## config.mk

```make
export PLATFORM = ihp-sg13g2
export DESIGN_NAME = uart_rx
export DESIGN_NICKNAME = d
export VERILOG_FILES = /design/src/rtl/uart_rx.sv
export SDC_FILE = /design/constraint.sdc
export NUM_CORES = 1
export LEC_CHECK = 0
export BUFFER_PORTS_ARGS = -buffer_cell sg13g2_buf_4
export CAP_MARGIN = 25
export CORE_MARGIN = 25
export CORE_UTILIZATION = 64
export CTS_BUF_LIST = sg13g2_buf_2 sg13g2_buf_4 sg13g2_buf_8
export DETAILED_ROUTE_END_ITERATION = 10
export GPL_TIMING_DRIVEN = 0
export PLACE_DENSITY = 0.88
export REMOVE_ABC_BUFFERS = 1
export SLEW_MARGIN = 20
export SYNTH_ARGS = -nofsm -noshare
export SYNTH_HDL_FRONTEND = slang
export SYNTH_SLANG_ARGS = --single-unit
```

## constraint.sdc

```tcl
create_clock -name clk -period 2.62 [get_ports clk]
set_input_delay 0.131 -clock clk [delete_from_list [all_inputs] [get_ports clk]]
set_output_delay 0.131 -clock clk [all_outputs]
set_load 0.1 [all_outputs]
```

## src/rtl/uart_rx.sv

```systemverilog
// 8N1 UART receiver with 16x oversampling on sample_trigger; data bits arrive MSB first.
// Optional 2-of-3 majority vote at samples 7/8/9 when UART_RX_MAJORITY_VOTE_EN is defined.
//
// state        | meaning
// -------------+----------------------------------------------------------
// ST_IDLE      | line idle, waiting for a sampled 0 (start edge)
// ST_START     | inside start bit, confirming it at the decision sample
// ST_DATA      | shifting 8 data bits, MSB first
// ST_STOP      | checking the stop bit; leaves at the decision sample
// ST_WAIT_IDLE | after a framing error, waiting for the line to return to 1
module uart_rx (
    input  logic       clk,
    input  logic       rst,
    input  logic       sample_trigger,
    input  logic       serial_data,
    output logic [7:0] data,
    output logic       valid,
    output logic       framing_error,
    output logic       busy
);

    localparam logic [2:0] ST_IDLE      = 3'd0;
    localparam logic [2:0] ST_START     = 3'd1;
    localparam logic [2:0] ST_DATA      = 3'd2;
    localparam logic [2:0] ST_STOP      = 3'd3;
    localparam logic [2:0] ST_WAIT_IDLE = 3'd4;

`ifdef UART_RX_MAJORITY_VOTE_EN
    localparam logic [3:0] DEC_IDX = 4'd9;
`else
    localparam logic [3:0] DEC_IDX = 4'd8;
`endif

    logic [1:0] sync_q;
    logic       rx_s;
    logic       bit_val;
    logic       decision;

    logic [2:0] state_q,      state_d;
    logic [3:0] sample_cnt_q, sample_cnt_d;
    logic [2:0] bit_cnt_q,    bit_cnt_d;
    logic [7:0] shift_q,      shift_d;
    logic [7:0] data_q,       data_d;
    logic       valid_q,      valid_d;
    logic       fe_q,         fe_d;

    always_ff @(posedge clk) begin
        if (rst) begin
            sync_q <= 2'b11;
        end else begin
            sync_q <= {sync_q[0], serial_data};
        end
    end

    assign rx_s = sync_q[1];

`ifdef UART_RX_MAJORITY_VOTE_EN
    // vote_q[0] holds sample 7, vote_q[1] sample 8; sample 9 is the live rx_s.
    logic [1:0] vote_q;

    always_ff @(posedge clk) begin
        if (rst) begin
            vote_q <= 2'b11;
        end else if (sample_trigger) begin
            if (sample_cnt_q == 4'd7) vote_q[0] <= rx_s;
            if (sample_cnt_q == 4'd8) vote_q[1] <= rx_s;
        end
    end

    assign bit_val = (vote_q[0] & vote_q[1]) | (vote_q[0] & rx_s) | (vote_q[1] & rx_s);
`else
    assign bit_val = rx_s;
`endif

    assign decision = (sample_cnt_q == DEC_IDX);

    always_comb begin
        state_d      = state_q;
        sample_cnt_d = sample_cnt_q;
        bit_cnt_d    = bit_cnt_q;
        shift_d      = shift_q;
        data_d       = data_q;
        valid_d      = 1'b0;
        fe_d         = 1'b0;

        if (sample_trigger) begin
            case (state_q)
                ST_IDLE: begin
                    // The trigger that sees the start edge is sample 0.
                    if (!rx_s) begin
                        state_d      = ST_START;
                        sample_cnt_d = 4'd1;
                    end
                end
                ST_START: begin
                    sample_cnt_d = sample_cnt_q + 4'd1;
                    if (decision && bit_val) begin
                        state_d      = ST_IDLE;
                        sample_cnt_d = 4'd0;
                    end else if (sample_cnt_q == 4'd15) begin
                        state_d   = ST_DATA;
                        bit_cnt_d = 3'd7;
                    end
                end
                ST_DATA: begin
                    sample_cnt_d = sample_cnt_q + 4'd1;
                    if (decision) begin
                        shift_d = {shift_q[6:0], bit_val};
                    end
                    if (sample_cnt_q == 4'd15) begin
                        if (bit_cnt_q == 3'd0) begin
                            state_d = ST_STOP;
                        end else begin
                            bit_cnt_d = bit_cnt_q - 3'd1;
                        end
                    end
                end
                ST_STOP: begin
                    sample_cnt_d = sample_cnt_q + 4'd1;
                    // Leave mid stop bit so an immediately following start edge is caught.
                    if (decision) begin
                        sample_cnt_d = 4'd0;
                        if (bit_val) begin
                            data_d  = shift_q;
                            valid_d = 1'b1;
                            state_d = ST_IDLE;
                        end else begin
                            fe_d    = 1'b1;
                            state_d = ST_WAIT_IDLE;
                        end
                    end
                end
                ST_WAIT_IDLE: begin
                    if (rx_s) begin
                        state_d = ST_IDLE;
                    end
                end
                default: begin
                    state_d      = ST_IDLE;
                    sample_cnt_d = 4'd0;
                end
            endcase
        end
    end

    always_ff @(posedge clk) begin
        if (rst) begin
            state_q      <= ST_IDLE;
            sample_cnt_q <= 4'd0;
            bit_cnt_q    <= 3'd0;
            shift_q      <= 8'h00;
            data_q       <= 8'h00;
            valid_q      <= 1'b0;
            fe_q         <= 1'b0;
        end else begin
            state_q      <= state_d;
            sample_cnt_q <= sample_cnt_d;
            bit_cnt_q    <= bit_cnt_d;
            shift_q      <= shift_d;
            data_q       <= data_d;
            valid_q      <= valid_d;
            fe_q         <= fe_d;
        end
    end

    assign data          = data_q;
    assign valid         = valid_q;
    assign framing_error = fe_q;
    assign busy          = (state_q != ST_IDLE);

endmodule
```

==> run_results.csv, run 1 <==
group,metric,value,unit
outcome,status,"finished, final reports clean",
sta,hold_viol,0,
yosys,yosys.area.top_type,"dfrbpq_1",
sta,skew,0.00780,ns
setup_path,critPathRequiredTime,2.72,ns
global_routing,grt_max_degree,9,
yosys,synth.area.top_cells,"dfrbpq_1 52%, nand2_1 7.9%, a21oi_1 7.7%, nand2b_1 4.2%, o21ai_1 3.2%",
yosys,synth_cell_type_count,31,
clocking,clkSinkCount,30,
power,intPower,0.698,mW
setup_path,crit_type,"reg -> reg",
power,p_per_area,253,nW/um2
sta,rsz0062_at_grt,"no",
sta,drv_fanout,0,
cells_and_area,final_cells,229,
sta,period_minus_slack,1.31,ns
cells_and_area,drive_above_1_share,12.7,%
setup_path,cp-startpoint,"state_q[2]",
cells_and_area,synthToLayoutAreaGrowth,14.5,%
setup_path,r2r-start,"state_q[2]",
setup_path,critPathMostFrequentCell,"buf_1",
power,power.leakage,72.5,nW
global_routing,grt_pass1_wl,7620,um
detailed_routing,dr.pass1.iters,4,
setup_path,cp_slowest_stage_delay,0.22,ns
clocking,cts_root_buf,"buf_2",
cells_and_area,nFillCells,206,
power,seqPwrFrac,75.3,%
detailed_routing,vias_per_cell,5.70,
floorplan,tap_cells,0,
sta,max_slew_margin,86.0,%
sta,setup_violations,0,
setup_path,cp_max_fo,8,
cells_and_area,antenna_cells,0,
sta,report.final.slew_viol_count,0,
power,p_sw,0.126,mW
power,comb_power_share,4.1,%
sta,worst_slew_pin_slew,0.350,ns
yosys,synth_top_area_share,51.8,%
detailed_routing,wirelength,4590,um
yosys,yosysWarnings,1,
sta,setup_slack,1.31,ns
worst_hold_path,hold_path_class,"in -> reg",
power,p_total,0.824,mW
clocking,cts_resized,0,
detailed_routing,num_vias,1306,
cells_and_area,final_cell_mix,"31 x nand2_1, 30 x dfrbpq_1, 30 x tiehi, 24 x a21oi_1, 14 x buf_4",
place,dp_hpwl,3390,um
cells_and_area,final_nets,233,
yosys,ys_seq_area_share,51.8,%
run,cap_violations,0,
clocking,clkSlewWorstSetupHoldPaths,0.05,ns
yosys,ys_ff_latch,30,
clocking,cts_setup_buffers,0,
floorplan,start_util,67.2,%
global_routing,gr-total-overflow,0,
worst_hold_path,hold_path.startpoint,"serial_data",
cells_and_area,layout_commonest_cell,"nand2_1",
setup_path,crit_path_end_kind,"flop",
place,dp.cells,218,
clocking,cts_hold_buffers,0,
clocking,clock_path_buffers,2,
global_routing,grt_usage,4.96,%
setup_path,slowest_stage,"and4_1",
place,pre_cts_slack,1.38,ns
power,switching_share,15.3,%
power,clkPwrFrac,20.5,%
detailed_routing,drt_iter0_drc,99,
global_routing,antenna_found_initial,0,
detailed_routing,wire_per_inst,20.0,um
sta,setup_tns,0,ns
clocking,cts_tree,"done",
clocking,cts_buffers,9,
global_routing,grt_pass1_vias,1227,
yosys,synthesis.area,2840,um2
yosys,syn_inst,175,
floorplan,core,4230,um2
floorplan,die_y,117,um
sta,fmax,0.762,GHz
setup_path,path_cells,"buf_1, nand3b_1, inv_1, and4_1, buf_1, nand2b_1, a21oi_1",
floorplan,io_pins,15,
clocking,clock_latency,0.22,ns
setup_path,crit_path_start_kind,"flop",
place,io_buffer_count,14,
floorplan,die-area,13600,um2
floorplan,chipWidth,117,um
yosys,avgSynthCellArea,16.2,um2
detailed_routing,ant_nets,0,
setup_path,worstPathArrival,1.41,ns
detailed_routing,drcViolationCount,0,
floorplan,rows,17,
place,place_congestion,0.466,
power,ir_worst_vdd,2640,uV
clocking,htree_num_levels,3,
sta,timing.final.crit_share,50.1,%
[state kept, by name, indices dropped and copies added, names as in the netlist]
signal and flops:
sample_cnt_q 4, data 8, valid 1, bit_cnt_q 3, framing_error 1, shift_q 8
state_q 3, sync_q 2
[layout make-up]
type	instances	area (um2)	share of cell area, %
Clock buffer	9	81.6	2.51
Inverter	8	43.5	1.34
Clock inverter	2	10.9	0.335
Sequential cell	30	1470	45.2
Multi-Input combinational cell	128	1170	35.9
Timing Repair Buffer	22	261	8.04
Tie cell	30	218	6.70
[per-layer routing]
metal	track usage (%)	vias to the layer above	routed length (um)
Metal5	0	-	0
Metal4	0.169	0	285
Metal3	6.76	51	1840
Metal2	13.8	563	2470
Metal1	-	692	-
[final timing paths]
kind                            depth (start not counted)  slack, ns        end
worst max-delay path                                    7       1.31    data[7]
worst min-delay path                                    2       0.09  sync_q[0]
worst min register to register                          1       0.29  sync_q[1]
worst max register to register                          7       1.31    data[7]
[power groups by stage]
stage          logic [mW]  clock network, mW  registers [mW]
2_1_floorplan      0.0205                  0           0.629
3_3_place_gp       0.0301                  0           0.630
3_5_place_dp       0.0329                  0           0.630
4_1_cts            0.0328              0.173           0.621
5_1_grt            0.0378              0.194           0.620
6_report           0.0339              0.169           0.621
[cells by family (layout without fill, tap and decap cells)]
| group | count (synthesis) | count (layout) | share of synthesized area (%) |
|---|---|---|---|
| AND/OR/NAND/NOR | 90 | 90 | 28.3 |
| AO/OA/AOI/OAI | 37 | 37 | 12.3 |
| flip-flops | 30 | 30 | 51.8 |
| buffers and inverters | 16 | 41 | 6.90 |
| other | 1 | 30 | 0.256 |
| XOR/XNOR | 1 | 1 | 0.511 |
[synth_stat cells (all sizes together)]
master / instances
a221oi: 2
nor2: 14
tiehi: 1
a21oi: 24
and3: 3
xnor2: 1
buf: 6
inv: 8
nand3: 4
a22oi: 1
nor4: 2
and2: 4
dlygate4sd2: 2
or2: 3
nor3: 6
nand3b: 2
nand2: 31
o21ai: 10
dfrbpq: 30
and4: 3
nand2b: 13
nor2b: 3
nand4: 2
[critical path: cells and delay by family, from the launching register on]
family	cells	cell delay, ns
simple gates	3	0.52
flops	1	0.21
compound gates	1	0.06
buf+inv	3	0.40
[metrics by stage]
step / cell area [um2] / hold WS, ns / util, %
5_1_grt: 3250 / 0.0589 / 76.9
3_5_place_dp: 3160 / 0.276 / 74.8
3_3_place_gp: 3100 / 0.268 / 73.4
6_report: 3250 / 0.0915 / 76.9
2_1_floorplan: 2900 / 0.184 / -
4_1_cts: 3250 / 0.0830 / 76.9
No activity file was read; power rests on OpenSTA's default activity.
==> run 2, diff against run 1 <==
--- a/config.mk
+++ b/config.mk
@@ -8,11 +8,11 @@
 export BUFFER_PORTS_ARGS = -buffer_cell sg13g2_buf_4
 export CAP_MARGIN = 25
 export CORE_MARGIN = 25
-export CORE_UTILIZATION = 64
+export CORE_UTILIZATION = 60
 export CTS_BUF_LIST = sg13g2_buf_2 sg13g2_buf_4 sg13g2_buf_8
 export DETAILED_ROUTE_END_ITERATION = 10
 export GPL_TIMING_DRIVEN = 0
-export PLACE_DENSITY = 0.88
+export PLACE_DENSITY = 0.83
 export REMOVE_ABC_BUFFERS = 1
 export SLEW_MARGIN = 20
 export SYNTH_ARGS = -nofsm -noshare
==> constraint.sdc (replaced) <==
create_clock -name clk -period 1.3 [get_ports clk]
set_input_delay 0.065 -clock clk [delete_from_list [all_inputs] [get_ports clk]]
set_output_delay 0.065 -clock clk [all_outputs]
set_load 0.1 [all_outputs]
==> run_results.csv, run 2 (synthesis gave the netlist of run 1 again) <==
group,metric,value,unit
clocking,clkSlewWorstSetupHoldPaths,0.06,ns
floorplan,start_util,64.8,%
power,ir_worst_vdd,4660,uV
sta,timing.final.crit_share,93.5,%
detailed_routing,wire_per_inst,19.8,um
setup_path,slowest_stage,"dfrbpq_2",
floorplan,die-area,14100,um2
outcome,status,"finished, final reports clean",
setup_path,cp_max_fo,8,
sta,fmax,0.822,GHz
clocking,htree_num_levels,3,
setup_path,worstPathArrival,1.33,ns
sta,max_slew_margin,87.8,%
sta,report.final.slew_viol_count,0,
setup_path,cp_slowest_stage_delay,0.22,ns
sta,period_minus_slack,1.22,ns
floorplan,rows,17,
cells_and_area,final_nets,238,
place,pre_cts_slack,-0.0698,ns
setup_path,crit_path_start_kind,"flop",
clocking,clock_path_buffers,2,
detailed_routing,vias_per_cell,5.65,
global_routing,antenna_found_initial,0,
global_routing,gr-total-overflow,0,
clocking,cts_root_buf,"buf_2",
power,p_per_area,503,nW/um2
clocking,clock_latency,0.24,ns
cells_and_area,fin_area,3310,um2
worst_hold_path,hold_path.startpoint,"rst",
floorplan,chipWidth,119,um
cells_and_area,antenna_cells,0,
floorplan,die_y,119,um
detailed_routing,dr.pass1.iters,5,
worst_hold_path,holdPathStages,3,
setup_path,critPathRequiredTime,1.41,ns
sta,setup_slack,0.0840,ns
floorplan,io_pins,15,
floorplan,tap_cells,0,
floorplan,core,4380,um2
setup_path,r2r-start,"sample_cnt_q[3]",
setup_path,reg2reg_slack,0.08,ns
global_routing,grt_max_degree,9,
setup_path,timing.rr.end,"data[4]",
sta,skew,0.00957,ns
place,dp.cells,218,
cells_and_area,final_cell_mix,"31 x nand2_1, 30 x tiehi, 29 x dfrbpq_1, 24 x a21oi_1, 16 x buf_4",
detailed_routing,wirelength,4620,um
detailed_routing,num_vias,1323,
global_routing,grt_usage,4.71,%
cells_and_area,synthToLayoutAreaGrowth,16.7,%
detailed_routing,ant_nets,0,
cells_and_area,finish.utilization,75.7,%
global_routing,grt_pass1_wl,7340,um
setup_path,crit_type,"reg -> reg",
clocking,cts_tree,"done",
cells_and_area,drive_above_1_share,14.1,%
global_routing,grt_pass1_vias,1268,
worst_hold_path,worstHoldEndpoint,"data[2]",
place,dpl_cell_area,3160,um2
sta,setup_violations,0,
clocking,clkSinkCount,30,
sta,worst_slew_pin_slew,0.305,ns
power,power.leakage,81.1,nW
run,cap_violations,0,
place,place_congestion,0.487,
clocking,cts_buffers,9,
sta,whs,0.113,ns
sta,hold_viol,0,
worst_hold_path,hold_path_class,"in -> reg",
setup_path,crit_path_end_kind,"flop",
cells_and_area,final_cells,234,
sta,drv_fanout,0,
sta,rsz0062_at_grt,"no",
setup_path,path_cells,"nor2b_2, and2_2, and4_1, buf_4, buf_2, nand2b_1, a21oi_1",
place,dp_hpwl,3410,um
detailed_routing,drt_iter0_drc,138,
detailed_routing,drcViolationCount,0,
place,io_buffer_count,14,
cells_and_area,layout_commonest_cell,"nand2_1",
setup_path,rr_worst_depth,7,
setup_path,critPathBufInv,2,
setup_path,cpLargestDelayFamily,"simple AND/OR/NAND/NOR gates",
[run 2: cell types whose count changed in the layout (fill, tap and decap cells not counted)]
| cell | delta |
|---|---|
| buf_4 | +2 |
| buf_1 | +1 |
| buf_2 | +1 |
| dfrbpq_1 | -1 |
| dfrbpq_2 | +1 |
| dlygate4sd3_1 | +1 |
[run 2: how the worst max path moves through the flow]
stage / end / start / cells past startpoint / slack (ns)
2_1_floorplan: data[0] / sample_cnt_q[3] / 5 / 0.26
3_3_place_gp: data[1] / sample_cnt_q[3] / 5 / 0.12
3_5_place_dp: data[4] / sample_cnt_q[3] / 7 / -0.07
4_1_cts: data[4] / sample_cnt_q[3] / 7 / 0.02
5_1_grt: data[6] / sample_cnt_q[3] / 7 / 0.009
6_report: data[4] / sample_cnt_q[3] / 7 / 0.08
[run 2: worst reg2reg max path: stages, from the launching register on]
cell and delay [ns]:
dfrbpq_2 0.22, nor2b_2 0.13, and2_2 0.16, and4_1 0.20, buf_4 0.13, buf_2 0.12
nand2b_1 0.09, a21oi_1 0.06
[run 2: per-stage QoR]
step / power, mW / setup TNS, ns
2_1_floorplan: 1.31 / 0
3_3_place_gp: 1.33 / 0
3_5_place_dp: 1.34 / -0.334
4_1_cts: 1.67 / 0
5_1_grt: 1.72 / 0
6_report: 1.67 / 0
[run 2: layout make-up]
| cell class | count | area (um2) |
|---|---|---|
| flip-flops and latches | 30 | 1470 |
| clock buffers | 9 | 81.6 |
| inverters | 8 | 43.5 |
| clock inverters | 2 | 10.9 |
| tie cells | 30 | 218 |
| multi-input cells | 128 | 1170 |
| fillers | 209 | 1070 |
| repair buffers | 27 | 323 |
[run 2: power by group]
part	switching [mW]	internal, mW	total, mW
Sequential	0.00614	1.24	1.25
Clock	0.208	0.140	0.347
Combinational	0.0465	0.0236	0.0702
Total	0.260	1.41	1.67
[run 2: repair_timing]
action                                 in CTS  in global routing
resized for setup                           2                  2
hold buffers                                0                  1
setup buffers                               0                  4
endpoints found under the hold margin       0                  1
pin swaps                                   0                  2
setup endpoints to repair                   6                 14
[run 2: layer usage]
metal   GRT usage [%]  vias to the layer above  wire length (um)
Metal3           7.04                       44              1940
Metal1              -                      695                 -
Metal4         0.0997                        0               162
Metal5              0                        -                 0
Metal2           12.3                      584              2520
==> run 3, diff against run 2 <==
--- a/config.mk
+++ b/config.mk
@@ -5,6 +5,7 @@
 export SDC_FILE = /design/constraint.sdc
 export NUM_CORES = 1
 export LEC_CHECK = 0
+export ABC_AREA = 1
 export BUFFER_PORTS_ARGS = -buffer_cell sg13g2_buf_4
 export CAP_MARGIN = 25
 export CORE_MARGIN = 25
==> run_results.csv, run 3 <==
group,metric,value,unit
outcome,status,"finished, final reports clean",
sta,timing.final.crit_share,88.1,%
clocking,clock_path_buffers,2,
cells_and_area,drive_above_1_share,19.2,%
clocking,htree_num_levels,3,
place,dpl_cell_area,3130,um2
detailed_routing,wirelength,4210,um
place,dp_hpwl,3340,um
run,cap_violations,0,
floorplan,rows,17,
detailed_routing,num_vias,1240,
cells_and_area,nFillCells,200,
clocking,cts_tree,"done",
cells_and_area,antenna_cells,0,
cells_and_area,layout_commonest_cell,"inv_1",
sta,rsz0062_at_grt,"yes",
yosys,synth_top_area_share,53.4,%
yosys,syn_inst,179,
yosys,ys_seq_area_share,53.4,%
setup_path,reg2reg_slack,0.16,ns
clocking,cts_buffers,9,
clocking,cts_root_buf,"buf_2",
yosys,synth.area.top_cells,"dfrbpq_1 53%, a21oi_1 8.2%, o21ai_1 7.3%, inv_1 5.9%, nand2_1 5.8%",
detailed_routing,wire_per_inst,17.6,um
place,io_buffer_count,14,
floorplan,core,4320,um2
clocking,clock_latency,0.23,ns
floorplan,start_util,63.7,%
global_routing,grt_pass1_vias,1297,
floorplan,tap_cells,0,
sta,whs,0.162,ns
detailed_routing,ant_nets,0,
floorplan,die_y,118,um
setup_path,crit_path_start_kind,"flop",
clocking,clkSlewWorstSetupHoldPaths,0.05,ns
yosys,synth_top_cells_by_count,"30 x dfrbpq_1, 30 x inv_1, 25 x a21oi_1",
sta,max_slew_margin,92.9,%
global_routing,grt_max_degree,9,
detailed_routing,drt_iter0_drc,102,
yosys,yosysWarnings,1,
clocking,clkSinkCount,30,
place,dp.cells,225,
power,ir_worst_vdd,5680,uV
setup_path,path_cells,"nor2_2, nand3_1, nand3b_1, buf_4, buf_2, o21ai_1, a21oi_1",
sta,worst_slew_pin_slew,0.179,ns
sta,drv_fanout,0,
detailed_routing,dr.pass1.iters,4,
cells_and_area,final_cells,239,
setup_path,worstPathArrival,1.25,ns
detailed_routing,drcViolationCount,0,
setup_path,critPathRequiredTime,1.41,ns
sta,fmax,0.874,GHz
cells_and_area,final_cell_mix,"32 x inv_1, 30 x tiehi, 29 x dfrbpq_1, 25 x a21oi_1",
yosys,synthesis.area,2750,um2
global_routing,antenna_found_initial,0,
floorplan,io_pins,15,
sta,report.final.slew_viol_count,0,
place,place_congestion,0.485,
floorplan,die-area,13900,um2
setup_path,cp_slowest_stage_delay,0.21,ns
power,p_per_area,694,nW/um2
cells_and_area,fin_area,3270,um2
setup_path,crit_type,"reg -> reg",
worst_hold_path,hold_path_class,"in -> reg",
sta,period_minus_slack,1.14,ns
yosys,avgSynthCellArea,15.4,um2
setup_path,slowest_stage,"dfrbpq_1",
power,power.leakage,82.2,nW
worst_hold_path,holdPathStages,4,
setup_path,cp_max_fo,8,
yosys,synth_cell_type_count,23,
global_routing,grt_usage,4.71,%
setup_path,rr_worst_depth,7,
yosys,ys_ff_latch,30,
sta,hold_viol,0,
sta,skew,0.00454,ns
global_routing,gr-total-overflow,0,
cells_and_area,final_nets,243,
yosys,yosys.area.top_type,"dfrbpq_1",
floorplan,chipWidth,118,um
detailed_routing,vias_per_cell,5.19,
sta,setup_violations,0,
setup_path,crit_path_end_kind,"flop",
cells_and_area,synthToLayoutAreaGrowth,18.9,%
global_routing,grt_pass1_wl,7260,um
yosys,yosys_most_used_dff,"dfrbpq_1",
-- run 3: cell count changes after synthesis, moves of 4 or more --
| cell | before | now |
|---|---|---|
| nand2_2 | 0 | 7 |
| inv_1 | 8 | 30 |
| nand2_1 | 31 | 22 |
| nor2_1 | 11 | 7 |
| nand2b_1 | 13 | 4 |
| o21ai_1 | 10 | 22 |
-- run 3: kinds of logic (layout without fill, tap and decap cells) --
kind of cell,Yosys count,in the layout,share of synthesized area (%)
DFF,30,30,53.4
AOI/OAI and AO/OA,47,47,15.5
and+or+nand+nor,63,63,20.4
other,1,30,0.264
buffers and inverters,38,69,10.4
-- run 3: report_power, final --
part	switching (mW)	internal, mW	total, mW
clock	0.202	0.140	0.342
sequential	0.0586	1.34	1.40
combinational	0.350	0.181	0.532
-- run 3: path summary, 6_finish.rpt --
check | startpoint | endpoint
worst min register to register | sync_q[0] | sync_q[1]
worst max-delay path | sample_cnt_q[0] | data[1]
worst min-delay path | sample_trigger | sample_cnt_q[0]
worst max register to register | sample_cnt_q[0] | data[1]
-- run 3: metrics by stage --
stage                     total power [mW]  utilization (%)  TNS [ns]  setup WS, ns
after global routing                  2.41             75.8  -0.00998      -0.00947
after CTS                             2.29             75.3         0        0.0283
after detailed placement              1.94             72.4         0       0.00373
after floorplan                       1.83                -         0         0.156
after global placement                1.93             71.1    -0.527       -0.0715
final                                 2.27             75.8         0         0.155
-- run 3: area by class of cell --
type / instances / area (um2) / share of cell area, %
flip-flops and latches: 30 / 1470 / 45.0
inverters: 33 / 189 / 5.77
tie cells: 30 / 218 / 6.66
clock buffers: 9 / 81.6 / 2.50
multi-input cells: 110 / 989 / 30.2
repair buffers: 25 / 312 / 9.54
clock inverters: 2 / 10.9 / 0.333
-- run 3: critical path: cells and delay by family, from the launching register on --
family	cells	cell delay (ns)
AO/OA/AOI/OAI	2	0.16
AND/OR/NAND/NOR	3	0.39
buffers and inverters	2	0.26
flip-flops	1	0.21
-- run 3: layer usage --
layer / track usage (%) / routed length [um] / vias up
Metal1: - / - / 680
Metal2: 12.3 / 2250 / 522
Metal3: 7.07 / 1750 / 38
Metal4: 0.0671 / 204 / 0
Metal5: 0 / 0 / -
-- run 3: timing repair --
item | in CTS | in global routing
hold buffers | 2 | 0
setup buffers | 0 | 1
hold endpoints to repair | 6 | 0
pin swaps | 0 | 1
endpoints found under the setup margin | 1 | 6
gates resized for setup | 1 | 4
